The PDK used here is IHP SG13G2 with a modified .lib file: the timing, capacitance and power values were changed, while the .lef, .gds and wire RC files are unchanged. All results below are for the modified .lib, and differ from what the original PDK gives.

File: src/rtl/mips_pkg.sv
// Shared pipeline/memory-bus constants: arbiter state encodings and default widths.
package mips_pkg;

    localparam logic [1:0] ARB_IDLE = 2'd0;
    localparam logic [1:0] ARB_DACC = 2'd1;
    localparam logic [1:0] ARB_IACC = 2'd2;

    localparam int TIMEOUT_DEF = 15;
    localparam int DATA_W_DEF  = 32;
    localparam int ADDR_W_DEF  = 32;

    function automatic logic is_access(input logic [1:0] state);
        return (state == ARB_DACC) || (state == ARB_IACC);
    endfunction

endpackage

File: src/rtl/arb_timeout_cnt.sv
// Per-access watchdog: counts cycles spent waiting for bus_ack; expired marks the
// final permitted cycle (count == TIMEOUT-1). Held in clear while no access is active.
module arb_timeout_cnt #(
    parameter int TIMEOUT = 15
) (
    input  logic clk,
    input  logic rst,
    input  logic clr,
    input  logic en,
    output logic expired
);

    localparam logic [7:0] LAST = 8'(TIMEOUT - 1);

    logic [7:0] r_cnt;

    always_ff @(posedge clk or posedge rst) begin
        if (rst) begin
            r_cnt <= '0;
        end else if (clr) begin
            r_cnt <= '0;
        end else if (en && (r_cnt != LAST)) begin
            r_cnt <= r_cnt + 8'd1;
        end
    end

    assign expired = (r_cnt == LAST);

endmodule

File: src/rtl/mem_bus_arbiter.sv
// Arbitrates one variable-latency memory bus between fetch and M-stage; data first.
// Stalls the whole pipeline until this cycle's accesses are served or timed out.
module mem_bus_arbiter
    import mips_pkg::*;
#(
    parameter int DATA_W  = DATA_W_DEF,
    parameter int ADDR_W  = ADDR_W_DEF,
    parameter int TIMEOUT = TIMEOUT_DEF
) (
    input  logic              clk,
    input  logic              rst,
    input  logic              if_req,
    input  logic [ADDR_W-1:0] PCF,
    output logic [DATA_W-1:0] InstrF,
    input  logic              MemWriteM,
    input  logic              MemtoRegM,
    input  logic [ADDR_W-1:0] AluOutM,
    input  logic [DATA_W-1:0] WriteDataM,
    output logic [DATA_W-1:0] ReadDataM,
    output logic              StallPipe,
    output logic              bus_req,
    output logic              bus_we,
    output logic [ADDR_W-1:0] bus_addr,
    output logic [DATA_W-1:0] bus_wdata,
    input  logic [DATA_W-1:0] bus_rdata,
    input  logic              bus_ack,
    output logic              bus_err
);

    logic [1:0]        r_state;
    logic              r_d_done;
    logic              r_i_done;
    logic              r_we;
    logic [ADDR_W-1:0] r_addr;
    logic [DATA_W-1:0] r_wdata;
    logic [DATA_W-1:0] r_instr;
    logic [DATA_W-1:0] r_rdata;
    logic              r_err;

    logic w_busy;
    logic w_d_pend;
    logic w_i_pend;
    logic w_expired;

    assign w_busy    = is_access(r_state);
    assign w_d_pend  = (MemWriteM | MemtoRegM) & ~r_d_done;
    assign w_i_pend  = if_req & ~r_i_done;
    assign StallPipe = w_d_pend | w_i_pend | (r_state != ARB_IDLE);

    arb_timeout_cnt #(
        .TIMEOUT (TIMEOUT)
    ) u_tmo (
        .clk     (clk),
        .rst     (rst),
        .clr     (~w_busy),
        .en      (w_busy & ~bus_ack),
        .expired (w_expired)
    );

    always_ff @(posedge clk or posedge rst) begin
        if (rst) begin
            r_state  <= ARB_IDLE;
            r_d_done <= 1'b0;
            r_i_done <= 1'b0;
            r_we     <= 1'b0;
            r_addr   <= '0;
            r_wdata  <= '0;
            r_instr  <= '0;
            r_rdata  <= '0;
            r_err    <= 1'b0;
        end else begin
            // Done flags only set while stalled, so clearing on advance never collides.
            if (!StallPipe) begin
                r_d_done <= 1'b0;
                r_i_done <= 1'b0;
            end
            case (r_state)
                ARB_IDLE: begin
                    if (w_d_pend) begin
                        r_state <= ARB_DACC;
                        r_we    <= MemWriteM;
                        r_addr  <= AluOutM;
                        r_wdata <= WriteDataM;
                    end else if (w_i_pend) begin
                        r_state <= ARB_IACC;
                        r_we    <= 1'b0;
                        r_addr  <= PCF;
                        r_wdata <= '0;
                    end
                end
                ARB_DACC: begin
                    if (bus_ack) begin
                        r_state  <= ARB_IDLE;
                        r_d_done <= 1'b1;
                        if (!r_we) begin
                            r_rdata <= bus_rdata;
                        end
                    end else if (w_expired) begin
                        r_state  <= ARB_IDLE;
                        r_d_done <= 1'b1;
                        r_rdata  <= '0;
                        r_err    <= 1'b1;
                    end
                end
                ARB_IACC: begin
                    if (bus_ack) begin
                        r_state  <= ARB_IDLE;
                        r_i_done <= 1'b1;
                        r_instr  <= bus_rdata;
                    end else if (w_expired) begin
                        r_state  <= ARB_IDLE;
                        r_i_done <= 1'b1;
                        r_instr  <= '0;
                        r_err    <= 1'b1;
                    end
                end
                default: r_state <= ARB_IDLE;
            endcase
        end
    end

    assign bus_req   = w_busy;
    assign bus_we    = r_we;
    assign bus_addr  = r_addr;
    assign bus_wdata = r_wdata;
    assign InstrF    = r_instr;
    assign ReadDataM = r_rdata;
    assign bus_err   = r_err;

endmodule

File: config.mk
export PLATFORM = ihp-sg13g2
export DESIGN_NAME = mem_bus_arbiter
export DESIGN_NICKNAME = d
export VERILOG_FILES = /design/src/rtl/mips_pkg.sv /design/src/rtl/arb_timeout_cnt.sv /design/src/rtl/mem_bus_arbiter.sv
export SDC_FILE = /design/constraint.sdc
export NUM_CORES = 1
export LEC_CHECK = 0
export ABC_AREA = 1
export BUFFER_PORTS_ARGS = -buffer_cell sg13g2_buf_2
export CORE_ASPECT_RATIO = 0.5
export CORE_MARGIN = 22
export CORE_UTILIZATION = 54
export CTS_CLUSTER_SIZE = 5
export DETAILED_ROUTE_END_ITERATION = 16
export GPL_ROUTABILITY_DRIVEN = 1
export LIB_FILES = /design/modified/sg13g2_stdcell_typ_1p20V_25C.lib
export PLACE_DENSITY = 0.83
export REMOVE_ABC_BUFFERS = 1
export SLEW_MARGIN = 10
export SYNTH_ARGS = -nofsm -noshare
export SYNTH_HDL_FRONTEND = slang
export SYNTH_SLANG_ARGS = --single-unit
File: constraint.sdc
create_clock -name clk -period 3.45 [get_ports clk]
set_input_delay 0.1725 -clock clk [delete_from_list [all_inputs] [get_ports clk]]
set_output_delay 0.1725 -clock clk [all_outputs]
set_load 0.02 [all_outputs]
File: ihp-sg13g2_excerpts/config.mk
# Some lines of ihp-sg13g2/config.mk
# A value set with ?= is a default, which the design's own settings replace.
export DONT_USE_CELLS += \
sg13g2_lgcp_1 \
sg13g2_sighold \
sg13g2_slgcp_1 \
sg13g2_dfrbp_2
export CORE_MARGIN ?= 17.5
export PLACE_DENSITY ?= 0.65
export MIN_ROUTING_LAYER    ?= Metal2
export MAX_ROUTING_LAYER    ?= Metal5
File: ihp-sg13g2_excerpts/tech.lef
# Some lines of ihp-sg13g2/lef/sg13g2_tech.lef
LAYER Metal1
  TYPE ROUTING ;
  DIRECTION HORIZONTAL ;
  PITCH 0.42 ;
  WIDTH 0.16 ;
END Metal1
LAYER Metal2
  TYPE ROUTING ;
  DIRECTION VERTICAL ;
  PITCH 0.48 ;
  WIDTH 0.20 ;
END Metal2
LAYER Metal3
  TYPE ROUTING ;
  DIRECTION HORIZONTAL ;
  PITCH 0.42 ;
  WIDTH 0.20 ;
END Metal3
LAYER Metal4
  TYPE ROUTING ;
  DIRECTION VERTICAL ;
  PITCH 0.48 ;
  WIDTH 0.20 ;
END Metal4
LAYER Metal5
  TYPE ROUTING ;
  DIRECTION HORIZONTAL ;
  PITCH 0.42 ;
  WIDTH 0.20 ;
END Metal5
# Some lines of ihp-sg13g2/lef/sg13g2_stdcell.lef
SITE CoreSite
  CLASS CORE ;
  SIZE 0.48 BY 3.78 ;
END CoreSite
File: ihp-sg13g2_excerpts/setRC.tcl
# Some lines of ihp-sg13g2/setRC.tcl
# kohm/um and pF/um, for estimates until the routed wires are extracted.
set_layer_rc -layer Metal2 -resistance 2.53519E-03 -capacitance 1.69121E-04
set_layer_rc -layer Metal3 -resistance 1.54329E-03 -capacitance 1.82832E-04
set_layer_rc -layer Metal4 -resistance 6.31424E-04 -capacitance 1.66454E-04
set_layer_rc -layer Metal5 -resistance 6.84051E-04 -capacitance 8.57431E-05
set_wire_rc -signal -resistance 2.07259E-03 -capacitance 1.73072E-04
set_wire_rc -clock -resistance 2.48603E-03 -capacitance 1.44812E-04
File: ihp-sg13g2_excerpts/modified/cells.lib
/* modified .lib (not the original values) */
/* An excerpt, not the whole library; the values are the modified ones that the flow read. Cells:
   for some kinds of gate, the type with the most instances after synthesis of the first run. Some
   cells of the worst setup path after layout of the first run are included. Delay tables are given
   for some arcs of that path, cut to the rows and columns near its slews and loads. Where several
   tables fit an arc's edges, the slowest sets its delay; tables that set no delay on this path are
   left out. Further tables are examples, with their first few index points only. Everything else is
   left out. */
/* /design/modified/sg13g2_stdcell_typ_1p20V_25C.lib (modified) */
library (sg13g2_stdcell_typ_1p20V_25C) {
  delay_model : table_lookup;
  capacitive_load_unit (1,pf);
  leakage_power_unit : "1pW";
  time_unit : "1ns";
  voltage_unit : "1V";
  nom_voltage : 1.2;
  power_lut_template (POWER_7x7ds1) {
    variable_1 : input_transition_time;
    variable_2 : total_output_net_capacitance;
  }
  lu_table_template (TIMING_DELAY_7x7ds1) {
    variable_1 : input_net_transition;
    variable_2 : total_output_net_capacitance;
  }
  power_lut_template (passive_POWER_7x1ds1) {
    variable_1 : input_transition_time;
  }
  cell (sg13g2_a21oi_1) {
    area : 9.072;
    cell_leakage_power : 53.8042;
    pin (Y) {
      direction : "output";
      function : "!((A1*A2)+B1)";
      timing () {
        related_pin : "A1";
        timing_sense : negative_unate;
        timing_type : combinational;
        cell_rise (TIMING_DELAY_7x7ds1) {
          index_1 ("0.0186, 0.0966, 0.174");
          index_2 ("0.001, 0.0234");
          values ( \
            "0.0398737, 0.151898", \
            "0.0617506, 0.179488", \
            "0.0737261, 0.202684" \
          );
        }
      }
    }
    pin (A1) {
      direction : "input";
      capacitance : 0.00325503;
    }
    pin (A2) {
      direction : "input";
      capacitance : 0.00329345;
    }
    pin (B1) {
      direction : "input";
      capacitance : 0.00310855;
    }
  }
  cell (sg13g2_and3_1) {
    area : 12.7008;
    cell_leakage_power : 108.53;
    pin (X) {
      direction : "output";
      function : "(A*B*C)";
      timing () {
        related_pin : "A";
        timing_sense : positive_unate;
        timing_type : combinational;
        cell_rise (TIMING_DELAY_7x7ds1) {
          index_1 ("0.0186, 0.0966");
          index_2 ("0.001, 0.0234, 0.039");
          values ( \
            "0.0665263, 0.122476, 0.155009", \
            "0.090058, 0.146385, 0.179131" \
          );
        }
      }
    }
    pin (A) {
      direction : "input";
      capacitance : 0.00218072;
    }
    pin (B) {
      direction : "input";
      capacitance : 0.00216239;
    }
    pin (C) {
      direction : "input";
      capacitance : 0.00216933;
    }
  }
  cell (sg13g2_buf_1) {
    area : 7.2576;
    cell_leakage_power : 87.1504;
    pin (X) {
      direction : "output";
      function : "A";
      timing () {
        related_pin : "A";
        timing_sense : positive_unate;
        timing_type : combinational;
        cell_fall (TIMING_DELAY_7x7ds1) {
          index_1 ("0.0186, 0.0966");
          index_2 ("0.0234, 0.039");
          values ( \
            "0.0528666, 0.0699593", \
            "0.0696466, 0.0867716" \
          );
        }
      }
    }
    pin (A) {
      direction : "input";
      capacitance : 0.00235393;
    }
  }
  cell (sg13g2_dfrbpq_1) {
    area : 48.9888;
    cell_leakage_power : 403.308;
    pin (Q) {
      direction : "output";
      function : "IQ";
      timing () {
        related_pin : "CLK";
        timing_sense : non_unate;
        timing_type : rising_edge;
        cell_rise (TIMING_DELAY_7x7ds1) {
          index_1 ("0.0186, 0.0966");
          index_2 ("0.001, 0.0234");
          values ( \
            "0.123486, 0.175029", \
            "0.153168, 0.205165" \
          );
        }
      }
    }
    pin (CLK) {
      direction : "input";
      capacitance : 0.00326822;
      internal_power () {
        rise_power (passive_POWER_7x1ds1) {
          index_1 ("0.0186, 0.0966, 0.174");
          values ( \
            "0.0142504, 0.013752, 0.0137861" \
          );
        }
      }
    }
    pin (D) {
      direction : "input";
      capacitance : 0.00167515;
    }
    pin (RESET_B) {
      direction : "input";
      capacitance : 0.00600226;
    }
    ff (IQ,IQN) {
      clear : "RESET_B'";
      clocked_on : "CLK";
      next_state : "D";
    }
  }
  cell (sg13g2_inv_1) {
    area : 5.4432;
    cell_leakage_power : 22.6812;
    pin (Y) {
      direction : "output";
      function : "!(A)";
    }
    pin (A) {
      direction : "input";
      capacitance : 0.00341227;
    }
  }
  cell (sg13g2_inv_8) {
    area : 18.144;
    pin (Y) {
      direction : "output";
      function : "!(A)";
      timing () {
        related_pin : "A";
        timing_sense : negative_unate;
        timing_type : combinational;
        cell_fall (TIMING_DELAY_7x7ds1) {
          index_1 ("0.174, 0.3294");
          index_2 ("0.001, 0.1872, 0.312");
          values ( \
            "0.0205214, 0.080471, 0.104174", \
            "0.0255574, 0.107384, 0.137945" \
          );
        }
      }
    }
    pin (A) {
      direction : "input";
      capacitance : 0.0267163;
    }
  }
  cell (sg13g2_nand2_1) {
    area : 7.2576;
    cell_leakage_power : 58.4968;
    pin (Y) {
      direction : "output";
      function : "!(A*B)";
      timing () {
        related_pin : "A";
        timing_sense : negative_unate;
        timing_type : combinational;
        cell_rise (TIMING_DELAY_7x7ds1) {
          index_1 ("0.0186, 0.0966");
          index_2 ("0.001, 0.0234, 0.039");
          values ( \
            "0.013858, 0.0529848, 0.0793586", \
            "0.0266604, 0.0790029, 0.106318" \
          );
        }
      }
      internal_power () {
        related_pin : "B";
        rise_power (POWER_7x7ds1) {
          index_1 ("0.0186, 0.0966, 0.174");
          index_2 ("0.001, 0.0234");
          values ( \
            "0.00285804, 0.00307421", \
            "0.00263453, 0.00287476", \
            "0.00280498, 0.00278441" \
          );
        }
      }
    }
    pin (A) {
      direction : "input";
      capacitance : 0.0024819;
    }
    pin (B) {
      direction : "input";
      capacitance : 0.00256118;
    }
  }
  cell (sg13g2_nor2_1) {
    area : 7.2576;
    cell_leakage_power : 43.1202;
    pin (Y) {
      direction : "output";
      function : "!(A+B)";
      timing () {
        related_pin : "A";
        timing_sense : negative_unate;
        timing_type : combinational;
        cell_rise (TIMING_DELAY_7x7ds1) {
          index_1 ("0.0186, 0.0966, 0.174");
          index_2 ("0.001, 0.0234, 0.039");
          values ( \
            "0.0255882, 0.105479, 0.160245", \
            "0.0400225, 0.124464, 0.179414", \
            "0.0478655, 0.14103, 0.19668" \
          );
        }
      }
    }
    pin (A) {
      direction : "input";
      capacitance : 0.003588;
    }
    pin (B) {
      direction : "input";
      capacitance : 0.00344449;
    }
  }
  cell (sg13g2_o21ai_1) {
    area : 9.072;
    cell_leakage_power : 91.1808;
    pin (Y) {
      direction : "output";
      function : "!((A1+A2)*B1)";
      timing () {
        related_pin : "B1";
        timing_sense : negative_unate;
        timing_type : combinational;
        when : "(!A1 * A2)";
        cell_fall (TIMING_DELAY_7x7ds1) {
          index_1 ("0.0186, 0.0966");
          index_2 ("0.001, 0.0234, 0.039");
          values ( \
            "0.0174035, 0.07149, 0.10812", \
            "0.0292517, 0.0939958, 0.131178" \
          );
        }
      }
      internal_power () {
        related_pin : "B1";
        rise_power (POWER_7x7ds1) {
          index_1 ("0.0186, 0.0966");
          index_2 ("0.001, 0.0234");
          values ( \
            "0.00144996, 0.00188966", \
            "0.00131865, 0.00168758" \
          );
        }
      }
    }
    pin (A1) {
      direction : "input";
      capacitance : 0.00313554;
    }
    pin (A2) {
      direction : "input";
      capacitance : 0.00310676;
    }
    pin (B1) {
      direction : "input";
      capacitance : 0.00298496;
    }
  }
}
The following results are with the modified .lib, not the original.
=== Word level (Yosys, flattened, before mapping) ===
Cells that the tools add are included.

* Add/subtract/negate cells: 1
* Equal/unequal tests: 8
* Muxes and demuxes: 25
* Bitwise logic cells: 9
* Reductions and logical operators: 12

{| class="wikitable"
|+ Operators by type and width
! cell !! number
|-
| $mux W32 || 8
|-
| $mux W8 || 2
|-
| $mux W1 || 10
|-
| $add A8 B1 Y8 const B || 1
|-
| $eq A8 B4 Y1 const B || 1
|-
| $mux W2 || 4
|-
| $ne A8 B4 Y1 const B || 1
|-
| $reduce_and A2 Y1 || 3
|-
| $reduce_and A3 Y1 || 2
|-
| $reduce_bool A2 Y1 || 3
|-
| $pmux W2 S2 || 1
|-
| $and A1 B1 Y1 || 3
|-
| $ne A3 B1 Y1 const B || 1
|-
| $ne A3 B3 Y1 const B || 1
|-
| $not A1 Y1 || 3
|-
| $or A1 B1 Y1 || 3
|-
| $eq A2 B1 Y1 const B || 1
|-
| $eq A2 B2 Y1 const B || 1
|-
| $logic_not A2 Y1 || 1
|-
| $ne A2 B1 Y1 const B || 1
|-
| $ne A2 B2 Y1 const B || 1
|-
| $reduce_or A2 Y1 || 1
|-
| $logic_and A1 B1 Y1 || 1
|-
| $logic_or A1 B1 Y1 || 1
|}

* Bits in registers: 142
* Input bits: 134
* Output and inout port bits: 132
* Logic and storage cells: 65

=== Logic depth before layout (Yosys ltp) ===
Gate-level depths: netlist of the first run.

* Depth in word-level cells: 8
* Gate-level depth with buffers: 10
* Depth with buffers taken out: 8

=== Modules after synthesis ===
From an unflattened synthesis of the first run, not the netlist that was laid out.

* Cells, all modules: 780
* Area, all modules: 11,991.4 µm²

{| class="wikitable"
|+ Modules (own cells, without submodules)
! module !! times used !! cells an instance !! area an instance (µm²) !! seq. area each (µm²)
|-
| mem_bus_arbiter || 1 || 706 || 11,049.7 || 6,564.5
|-
| arb_timeout_cnt || 1 || 74 || 941.7 || 391.9
|}

=== Worst setup path after synthesis of the first run ===
OpenSTA, ideal clock, no wires.

* Path type: input -> register
* From: in MemWriteM
* To: reg r_addr[0] (netlist: bus_addr[0])
* Library setup time: 0.094 ns
* Arrival: 0.463 ns
* Required time: 3.356 ns
* Path slack: 2.893 ns
* Stages: 8
* Path buffers: 3
* Cells stage by stage: o21ai_1 -> buf_2 -> inv_1 -> o21ai_1 -> buf_4 -> inv_8 -> buf_4 -> o21ai_1

* Word-level cells in the longest chain between the ends: 4
* Elaborated cells between the ends (all ways): 5
* Classes of those cells: mux: 1; bitwise: 2; reduce/logical: 2

{| class="wikitable"
|+ RTL lines
! element !! line !! RTL
|-
| from (decl) || mem_bus_arbiter.sv:15 || <nowiki>input logic MemWriteM,</nowiki>
|-
| $or A1 B1 Y1 (*) || mem_bus_arbiter.sv:46 || <nowiki>assign w_d_pend = (MemWriteM | MemtoRegM) & ~r_d_done;</nowiki>
|-
| $and A1 B1 Y1 (*) || mem_bus_arbiter.sv:46 ||
|-
| $reduce_bool A2 Y1 (no source line) || n/a ||
|-
| $reduce_and A2 Y1 (no source line) || n/a ||
|-
| to (signal assigned) || mem_bus_arbiter.sv:82 || <nowiki>r_addr <= AluOutM;</nowiki>
|-
| to (decl) || mem_bus_arbiter.sv:34 || <nowiki>logic [ADDR_W-1:0] r_addr;</nowiki>
|}

Mark *: on every way between the ends. The rest lies on a longest branch, timed or not.
A chain may end at the register's enable or synchronous reset.

=== Worst setup path in the final report of the first run ===
* From: reg r_d_done
* To: reg r_addr[15] (netlist: bus_addr[15])

* Word-level cells in the longest chain between the ends: 4
* Elaborated cells between the ends (all ways): 5
* Classes of those cells: mux: 1; bitwise: 2; reduce/logical: 2

{| class="wikitable"
|+ RTL lines
! element !! line !! RTL
|-
| from (decl) || mem_bus_arbiter.sv:31 || <nowiki>logic r_d_done;</nowiki>
|-
| from (signal assigned) || mem_bus_arbiter.sv:63 || <nowiki>r_d_done <= 1'b0;</nowiki>
|-
| from (signal assigned) || mem_bus_arbiter.sv:74 || <nowiki>r_d_done <= 1'b0;</nowiki>
|-
| from (signal assigned) || mem_bus_arbiter.sv:94 || <nowiki>r_d_done <= 1'b1;</nowiki>
|-
| $not A1 Y1 (*) || mem_bus_arbiter.sv:46 ||
|-
| $and A1 B1 Y1 (*) || mem_bus_arbiter.sv:46 ||
|-
| $reduce_bool A2 Y1 (no source line) || n/a ||
|-
| $reduce_and A2 Y1 (no source line) || n/a ||
|}

Marks and branches as above.

=== Use of the excerpt's cells after synthesis of the first run ===
{| class="wikitable"
|+ Cells by type
! library cell !! number !! total area (µm²)
|-
| nand2_1 || 174 || 1,262.8
|-
| inv_1 || 150 || 816.5
|-
| dfrbpq_1 || 142 || 6,956.4
|-
| o21ai_1 || 141 || 1,279.2
|-
| buf_1 || 19 || 137.9
|-
| nor2_1 || 4 || 29.0
|-
| inv_8 || 1 || 18.1
|-
| and3_1 || 1 || 12.7
|-
| a21oi_1 || 1 || 9.1
|-
| types not in the excerpt (12) || 127 || 1,404.3
|-
| total || 760 || 11,926.1
|}

=== Cell delays on the worst setup path of the routed design of the first run ===
With extracted wires. A load is pins plus wire; the timer also models wire resistance, so a delay can differ from the table's value at that load.

* Path type: register -> register
* Clock arrival at the launching flip-flop: 0.1611 ns

{| class="wikitable"
|+ Arc by arc
! library cell !! arc !! edges !! input wire delay (ns) !! input slew (ns) !! load capacitance (pF) !! arc delay (ns) !! output arrival (ns)
|-
| dfrbpq_1 || CLK -> Q || rise -> rise || 0.0000 || 0.0133 || 0.0080 || 0.1374 || 0.2985
|-
| inv_1 || A -> Y || rise -> fall || 0.0000 || 0.0334 || 0.0066 || 0.0201 || 0.3186
|-
| o21ai_1 || B1 -> Y || fall -> rise || 0.0000 || 0.0151 || 0.0096 || 0.0311 || 0.3498
|-
| inv_1 || A -> Y || rise -> fall || 0.0001 || 0.0712 || 0.0073 || 0.0280 || 0.3779
|-
| o21ai_1 || A2 -> Y || fall -> rise || 0.0000 || 0.0198 || 0.0483 || 0.2207 || 0.5987
|-
| inv_8 || A -> Y || rise -> fall || 0.0008 || 0.2807 || 0.0254 || 0.0337 || 0.6332
|-
| buf_1 || A -> X || fall -> fall || 0.0004 || 0.0263 || 0.0335 || 0.0652 || 0.6987
|-
| buf_1 || A -> X || fall -> fall || 0.0008 || 0.0536 || 0.0274 || 0.0645 || 0.7640
|-
| buf_1 || A -> X || fall -> fall || 0.0004 || 0.0446 || 0.0260 || 0.0611 || 0.8254
|-
| buf_1 || A -> X || fall -> fall || 0.0003 || 0.0425 || 0.0271 || 0.0619 || 0.8876
|-
| nand2_1 || A -> Y || fall -> rise || 0.0003 || 0.0440 || 0.0059 || 0.0275 || 0.9154
|-
| o21ai_1 || B1 -> Y || rise -> fall || 0.0001 || 0.0228 || 0.0022 || 0.0209 || 0.9364
|}

* Arrival: 0.9364 ns
* Required time: 3.5223 ns
* Path slack: 2.5859 ns

The following results are with the modified .lib, not the original.
==> results.sh, run 1 <==
export IMPL_seqCellArea_sq_um=6960
export IMPL_cp_common_cell="buf_1"
export IMPL_min_period_ns=0.864
export IMPL_port_buffers=265
export IMPL_ys_ff_latch=142
export IMPL_fillers=943
export IMPL_worstHoldStart="WriteDataM[24]"
export IMPL_synth_top_area_frac=0.583
export IMPL_crit_path_max_fanout=8
export IMPL_wl_metal3_um=10900
export IMPL_rr_endpoint="bus_addr[15]"
export IMPL_synth_cell_type_count=21
export IMPL_synth_area_leaders="dfrbpq_1 (58%), o21ai_1 (11%), nand2_1 (11%), inv_1 (6.8%), nand4_1 (3.1%)"
export IMPL_htree_levels=5
export IMPL_postCtsHoldBufs=0
export IMPL_synthCells=760
export IMPL_grt_start_max_net_pins=17
export IMPL_clock_sinks=142
export IMPL_grt_overflow=0
export IMPL_path_cells="inv_1 > o21ai_1 > inv_1 > o21ai_1 > inv_8 > buf_1 > buf_1 > buf_1 > buf_1 > nand2_1 > o21ai_1"
export IMPL_cts_resized=0
export IMPL_drtIter0Drc=449
export IMPL_layout_nets=1245
export IMPL_area_delta_synth_final_pct=33.9
export IMPL_antenna_found_initial=0
export IMPL_synth_common_cells="nand2_1 (174), inv_1 (150), dfrbpq_1 (142), o21ai_1 (141), nand3_1 (35)"
export IMPL_whs_endpoint="bus_wdata[24]"
export IMPL_syn_area_sq_um=11900
export IMPL_initial_utilization=0.557
export IMPL_dr_total_vias=6338
export IMPL_fin_crit_sh=0.250
export IMPL_yosysMostFrequentCell="nand2_1"
export IMPL_grt_first_pass_wirelength_um=44800
export IMPL_drv_cap=0
export IMPL_whs_path_depth=3
export IMPL_core_sq_um=21400
export IMPL_ys_warn_count=1
export IMPL_peakVddDrop_uv=20400
export IMPL_clk_path_buf_depth=3
export IMPL_cp_slowest_cell="o21ai_1"
export IMPL_dp_hpwl_um=24100
export IMPL_place_congestion=0.560
export IMPL_drc=0
export IMPL_final_setup_viol_count=0
export IMPL_r2r_cells=11
export IMPL_drt_metal2_wl_um=18200
export IMPL_design_area_sq_um=16000
export IMPL_rrSetupSlack_ns=2.59
export IMPL_violations="fanout limit"
export IMPL_numCtsBuffers=49
export IMPL_synthesis_area_per_instance_sq_um=15.7
export IMPL_status="finished, violations left"
export IMPL_cp_start_kind="flop"
export IMPL_cts_setup_buffers=0
export IMPL_row_count=27
export IMPL_dpl_cell_area_sq_um=14400
export IMPL_drv_fanout=1
export IMPL_ant_nets=0
export IMPL_die_w_um=254
export IMPL_p_leak_nw=260
export IMPL_multi_input_area_sq_um=3570
export IMPL_wl_per_cell_um=27.0
export IMPL_finClkSkew_ns=0.00688
export IMPL_clock_root_buffer="buf_8"
export IMPL_num_io_pins=266
export IMPL_cts_clk_slew_worst_paths_ns=0.01
export IMPL_maxSlewHeadroom=0.888
export IMPL_synth_seq_area_share=0.583
export IMPL_clkLatencyLatePin_ns=0.16
export IMPL_grt_pass1_vias=6337
export IMPL_worstPathArrival_ns=0.94
export IMPL_crit_reg2reg_launch="r_d_done"
export IMPL_diodes=0
export IMPL_drtPass1Iterations=5
export IMPL_dieHeight_um=149
export IMPL_fin_tns_setup_ns=0
export IMPL_powerDensity_nw_per_um2=575
export IMPL_synth_top_cell_by_area="dfrbpq_1"
export IMPL_drive_gt1_frac=0.306
export IMPL_cp_slowest_stage_delay_ns=0.22
export IMPL_maxSlewViolCount=0
export IMPL_taps=0
export IMPL_wl_metal4_um=1260
export IMPL_hold_viol=0
export IMPL_tightest_slew_ns=0.281
export IMPL_cts_tree="built"
export IMPL_rsz0062_at_grt="false"
export IMPL_cp_end_kind="flop"
export IMPL_crit_required_ns=3.52
export IMPL_path_class="reg -> reg"
export IMPL_hold_class="in -> reg"
export IMPL_clock_fmax_ghz=1.16
export IMPL_die_area_sq_um=37900
export IMPL_grt_use_total=0.102
export IMPL_synth_main_ff_cell="dfrbpq_1"
export IMPL_finalWirelength_um=30300
export IMPL_via_per_inst=5.64
[registers in the layout, indices dropped and copies added, names as in the netlist, 2 cells and up]
| name | count |
|---|---|
| bus_wdata | 32 |
| bus_addr | 32 |
| InstrF | 32 |
| r_state | 2 |
| ReadDataM | 32 |
| u_tmo.r_cnt | 8 |
[cell type report]
type | instances | share of cell area
Sequential cell | 142 | 0.436
Multi-Input combinational cell | 417 | 0.224
Timing Repair Buffer | 346 | 0.187
Clock buffer | 49 | 0.0942
Inverter | 155 | 0.0543
Clock inverter | 14 | 0.00477
[worst max-delay path by stage]
stage | from | end | slack [ns] | cells past startpoint
floorplan | MemWriteM | bus_addr[0] | 1.63 | 5
global placement | MemWriteM | bus_addr[15] | 2.53 | 10
detailed placement | MemWriteM | bus_addr[22] | 2.50 | 10
CTS | r_d_done | bus_addr[22] | 2.60 | 10
global route | r_d_done | bus_addr[23] | 2.52 | 10
finish | r_d_done | bus_addr[15] | 2.59 | 11
[cell families (layout without fill, tap and decap cells)]
group,count (synthesis),in the layout,share of synthesized area
AND/OR/NAND/NOR,275,275,0.192
buffers and inverters,201,564,0.117
AO/OA/AOI/OAI,142,142,0.108
flip-flops,142,142,0.583
[layer usage]
layer | part of all wire | track usage
Metal5 | 0 | 0
Metal4 | 0.042 | 0.00202
Metal3 | 0.36 | 0.132
Metal2 | 0.60 | 0.295
[layout by cell type (no fill, tap or decap), drive strengths merged]
cell type and n:
o21ai 141, a21oi 1, buf 395, nand4 34
nor2 7, nor3 1, nor2b 2, inv 169
and3 1, nand3 35, nand2 195, dfrbpq 142
[per-stage QoR]
step | util | hold slack [ns] | worst slack, ns | power, mW | instances
after detailed placement | 0.672 | 0.199 | 2.50 | 6.74 | 1060
after global routing | 0.746 | 0.0936 | 2.52 | 9.50 | 1123
final | 0.746 | 0.107 | 2.59 | 9.18 | 1123
after CTS | 0.746 | 0.0955 | 2.60 | 9.20 | 1123
after global placement | 0.672 | 0.192 | 2.53 | 6.66 | 1060
after floorplan | - | 0.192 | 1.63 | 5.57 | 714
[report_power, final]
part	internal, mW	total (mW)	switching, mW
sequential	4.18	4.43	0.251
clock	1.79	2.43	0.640
combinational	0.940	2.32	1.38
total	6.91	9.18	2.27
[critical path, delay by kind of cell, from the launching register on]
kind	cells	cell delay (ns)
flops	1	0.14
buf+inv	7	0.33
compound gates	3	0.27
simple gates	1	0.03
No activity file was read; power rests on OpenSTA's default activity.
==> inputs of run 2 (changes only) <==
--- a/config.mk
+++ b/config.mk
@@ -9,12 +9,12 @@
 export BUFFER_PORTS_ARGS = -buffer_cell sg13g2_buf_2
 export CORE_ASPECT_RATIO = 0.5
 export CORE_MARGIN = 22
-export CORE_UTILIZATION = 54
+export CORE_UTILIZATION = 51
 export CTS_CLUSTER_SIZE = 5
 export DETAILED_ROUTE_END_ITERATION = 16
 export GPL_ROUTABILITY_DRIVEN = 1
 export LIB_FILES = /design/modified/sg13g2_stdcell_typ_1p20V_25C.lib
-export PLACE_DENSITY = 0.83
+export PLACE_DENSITY = 0.79
 export REMOVE_ABC_BUFFERS = 1
 export SLEW_MARGIN = 10
 export SYNTH_ARGS = -nofsm -noshare
==> constraint.sdc (replaced) <==
create_clock -name clk -period 0.8 [get_ports clk]
set_input_delay 0.04 -clock clk [delete_from_list [all_inputs] [get_ports clk]]
set_output_delay 0.04 -clock clk [all_outputs]
set_load 0.02 [all_outputs]
The following results are with the modified .lib, not the original.
==> results.sh, run 2 (synthesis results as in run 1) <==
export IMPL_status="finished, violations left"
export IMPL_violations="fanout limit"
export IMPL_clk_path_buf_depth=3
export IMPL_clock_sinks=142
export IMPL_grt_start_max_net_pins=17
export IMPL_p_clk_frac=0.262
export IMPL_fin_crit_sh=0.879
export IMPL_initial_utilization=0.522
export IMPL_die_area_sq_um=39600
export IMPL_area_delta_synth_final_pct=44.3
export IMPL_tightest_slew_ns=0.155
export IMPL_numCtsBuffers=49
export IMPL_total_power_mw=40.4
export IMPL_crit_required_ns=0.76
export IMPL_layout_setup_ws_ns=0.0967
export IMPL_finalWirelength_um=33700
export IMPL_drive_gt1_frac=0.294
export IMPL_dieHeight_um=152
export IMPL_whs_path_depth=5
export IMPL_wl_per_cell_um=27.9
export IMPL_peakVddDrop_uv=71000
export IMPL_crit_path_max_fanout=8
export IMPL_dp_hpwl_um=24700
export IMPL_via_per_inst=5.71
export IMPL_cts_setup_buffers=0
export IMPL_internal_power_mw=30.2
export IMPL_fillers=944
export IMPL_powerDensity_nw_per_um2=2350
export IMPL_rsz0062_at_grt="false"
export IMPL_power_frac_comb=0.266
export IMPL_layout_nets=1329
export IMPL_port_buffers=265
export IMPL_htree_levels=5
export IMPL_final_common_cell="buf_2"
export IMPL_pre_cts_ws_ns=0.151
export IMPL_r2r_cells=9
export IMPL_antenna_found_initial=0
export IMPL_num_io_pins=266
export IMPL_hold_slack_ns=0.0122
export IMPL_place_congestion=0.544
export IMPL_drv_cap=0
export IMPL_seq_power_share=0.472
export IMPL_ant_nets=0
export IMPL_hold_class="in -> reg"
export IMPL_cp_start_kind="flop"
export IMPL_cts_tree="built"
export IMPL_dr_total_vias=6895
export IMPL_path_class="reg -> out"
export IMPL_clock_fmax_ghz=1.42
export IMPL_finClkSkew_ns=0.00601
export IMPL_min_period_ns=0.703
export IMPL_cts_clk_slew_worst_paths_ns=0.01
export IMPL_hold_viol=0
export IMPL_p_leak_nw=290
export IMPL_core_sq_um=22900
export IMPL_worstPathArrival_ns=0.66
export IMPL_postCtsHoldBufs=65
export IMPL_grt_use_total=0.109
export IMPL_grt_pass1_vias=6760
export IMPL_die_w_um=260
export IMPL_diodes=0
export IMPL_maxSlewHeadroom=0.938
export IMPL_drtPass1Iterations=4
export IMPL_taps=0
export IMPL_drc=0
export IMPL_grt_overflow=0
export IMPL_p_sw_mw=10.1
export IMPL_seqCellArea_sq_um=6960
export IMPL_p_sw_frac=0.251
export IMPL_grt_first_pass_wirelength_um=50600
export IMPL_final_setup_viol_count=0
export IMPL_drv_fanout=1
export IMPL_drtIter0Drc=538
export IMPL_row_count=28
export IMPL_layout_common_cells="buf_2 (273), nand2_1 (174), inv_1 (164), dfrbpq_1 (142), o21ai_1 (141)"
export IMPL_multi_input_area_sq_um=3570
export IMPL_clock_root_buffer="buf_8"
export IMPL_cts_resized=0
export IMPL_post_route_util=0.753
export IMPL_cp_end_kind="primary output"
export IMPL_clkLatencyLatePin_ns=0.17
export IMPL_maxSlewViolCount=0
## run 2: path summary, 6_finish.rpt
check | from | to | slack (ns)
worst max-delay path | r_d_done | StallPipe | 0.1
worst min-delay path | PCF[31] | bus_addr[31] | 0.01
worst max register to register | r_d_done | bus_wdata[3] | 0.11
worst min register to register | bus_wdata[0] | bus_wdata[0] | 0.20
max in group asynchronous | rst | bus_addr[10] | 0.48
min in group asynchronous | rst | bus_wdata[7] | 0.13
## run 2: metrics by stage
stage | std cells | instance area, sq um | setup TNS (ns)
floorplan | 714 | 11400 | -183.05
global placement | 1079 | 14600 | 0
detailed placement | 1079 | 14600 | 0
CTS | 1207 | 17200 | 0
global route | 1207 | 17200 | 0
finish | 1207 | 17200 | 0
## run 2: worst max-delay path: stages (launching register included)
cell and delay [ns]:
dfrbpq_1 0.15, inv_1 0.02, o21ai_1 0.03, buf_1 0.08, nand2_1 0.05, inv_1 0.02, nand2_1 0.08, buf_2 0.06
## run 2: routing by layer
layer | track usage | routed length (um) | vias up
Metal3 | 0.135 | 11700 | 279
Metal4 | 0.00835 | 2180 | 0
Metal2 | 0.317 | 19800 | 3236
Metal5 | 0 | 0 | -
Metal1 | - | - | 3380
## run 2: layout make-up
type | count | share of cell area
clock buffers | 49 | 0.0874
clock inverters | 14 | 0.00443
inverters | 155 | 0.0504
multi-input cells | 417 | 0.208
flip-flops and latches | 142 | 0.404
repair buffers | 430 | 0.246
## run 2: power by group through the flow
stage / sequential (mW) / clock, mW / combinational [mW]
5_1_grt: 19.3 / 10.9 / 11.6
4_1_cts: 19.0 / 10.5 / 10.6
2_1_floorplan: 20.5 / 0 / 3.52
3_3_place_gp: 19.0 / 0 / 10.1
3_5_place_dp: 19.1 / 0 / 10.3
6_report: 19.1 / 10.6 / 10.7
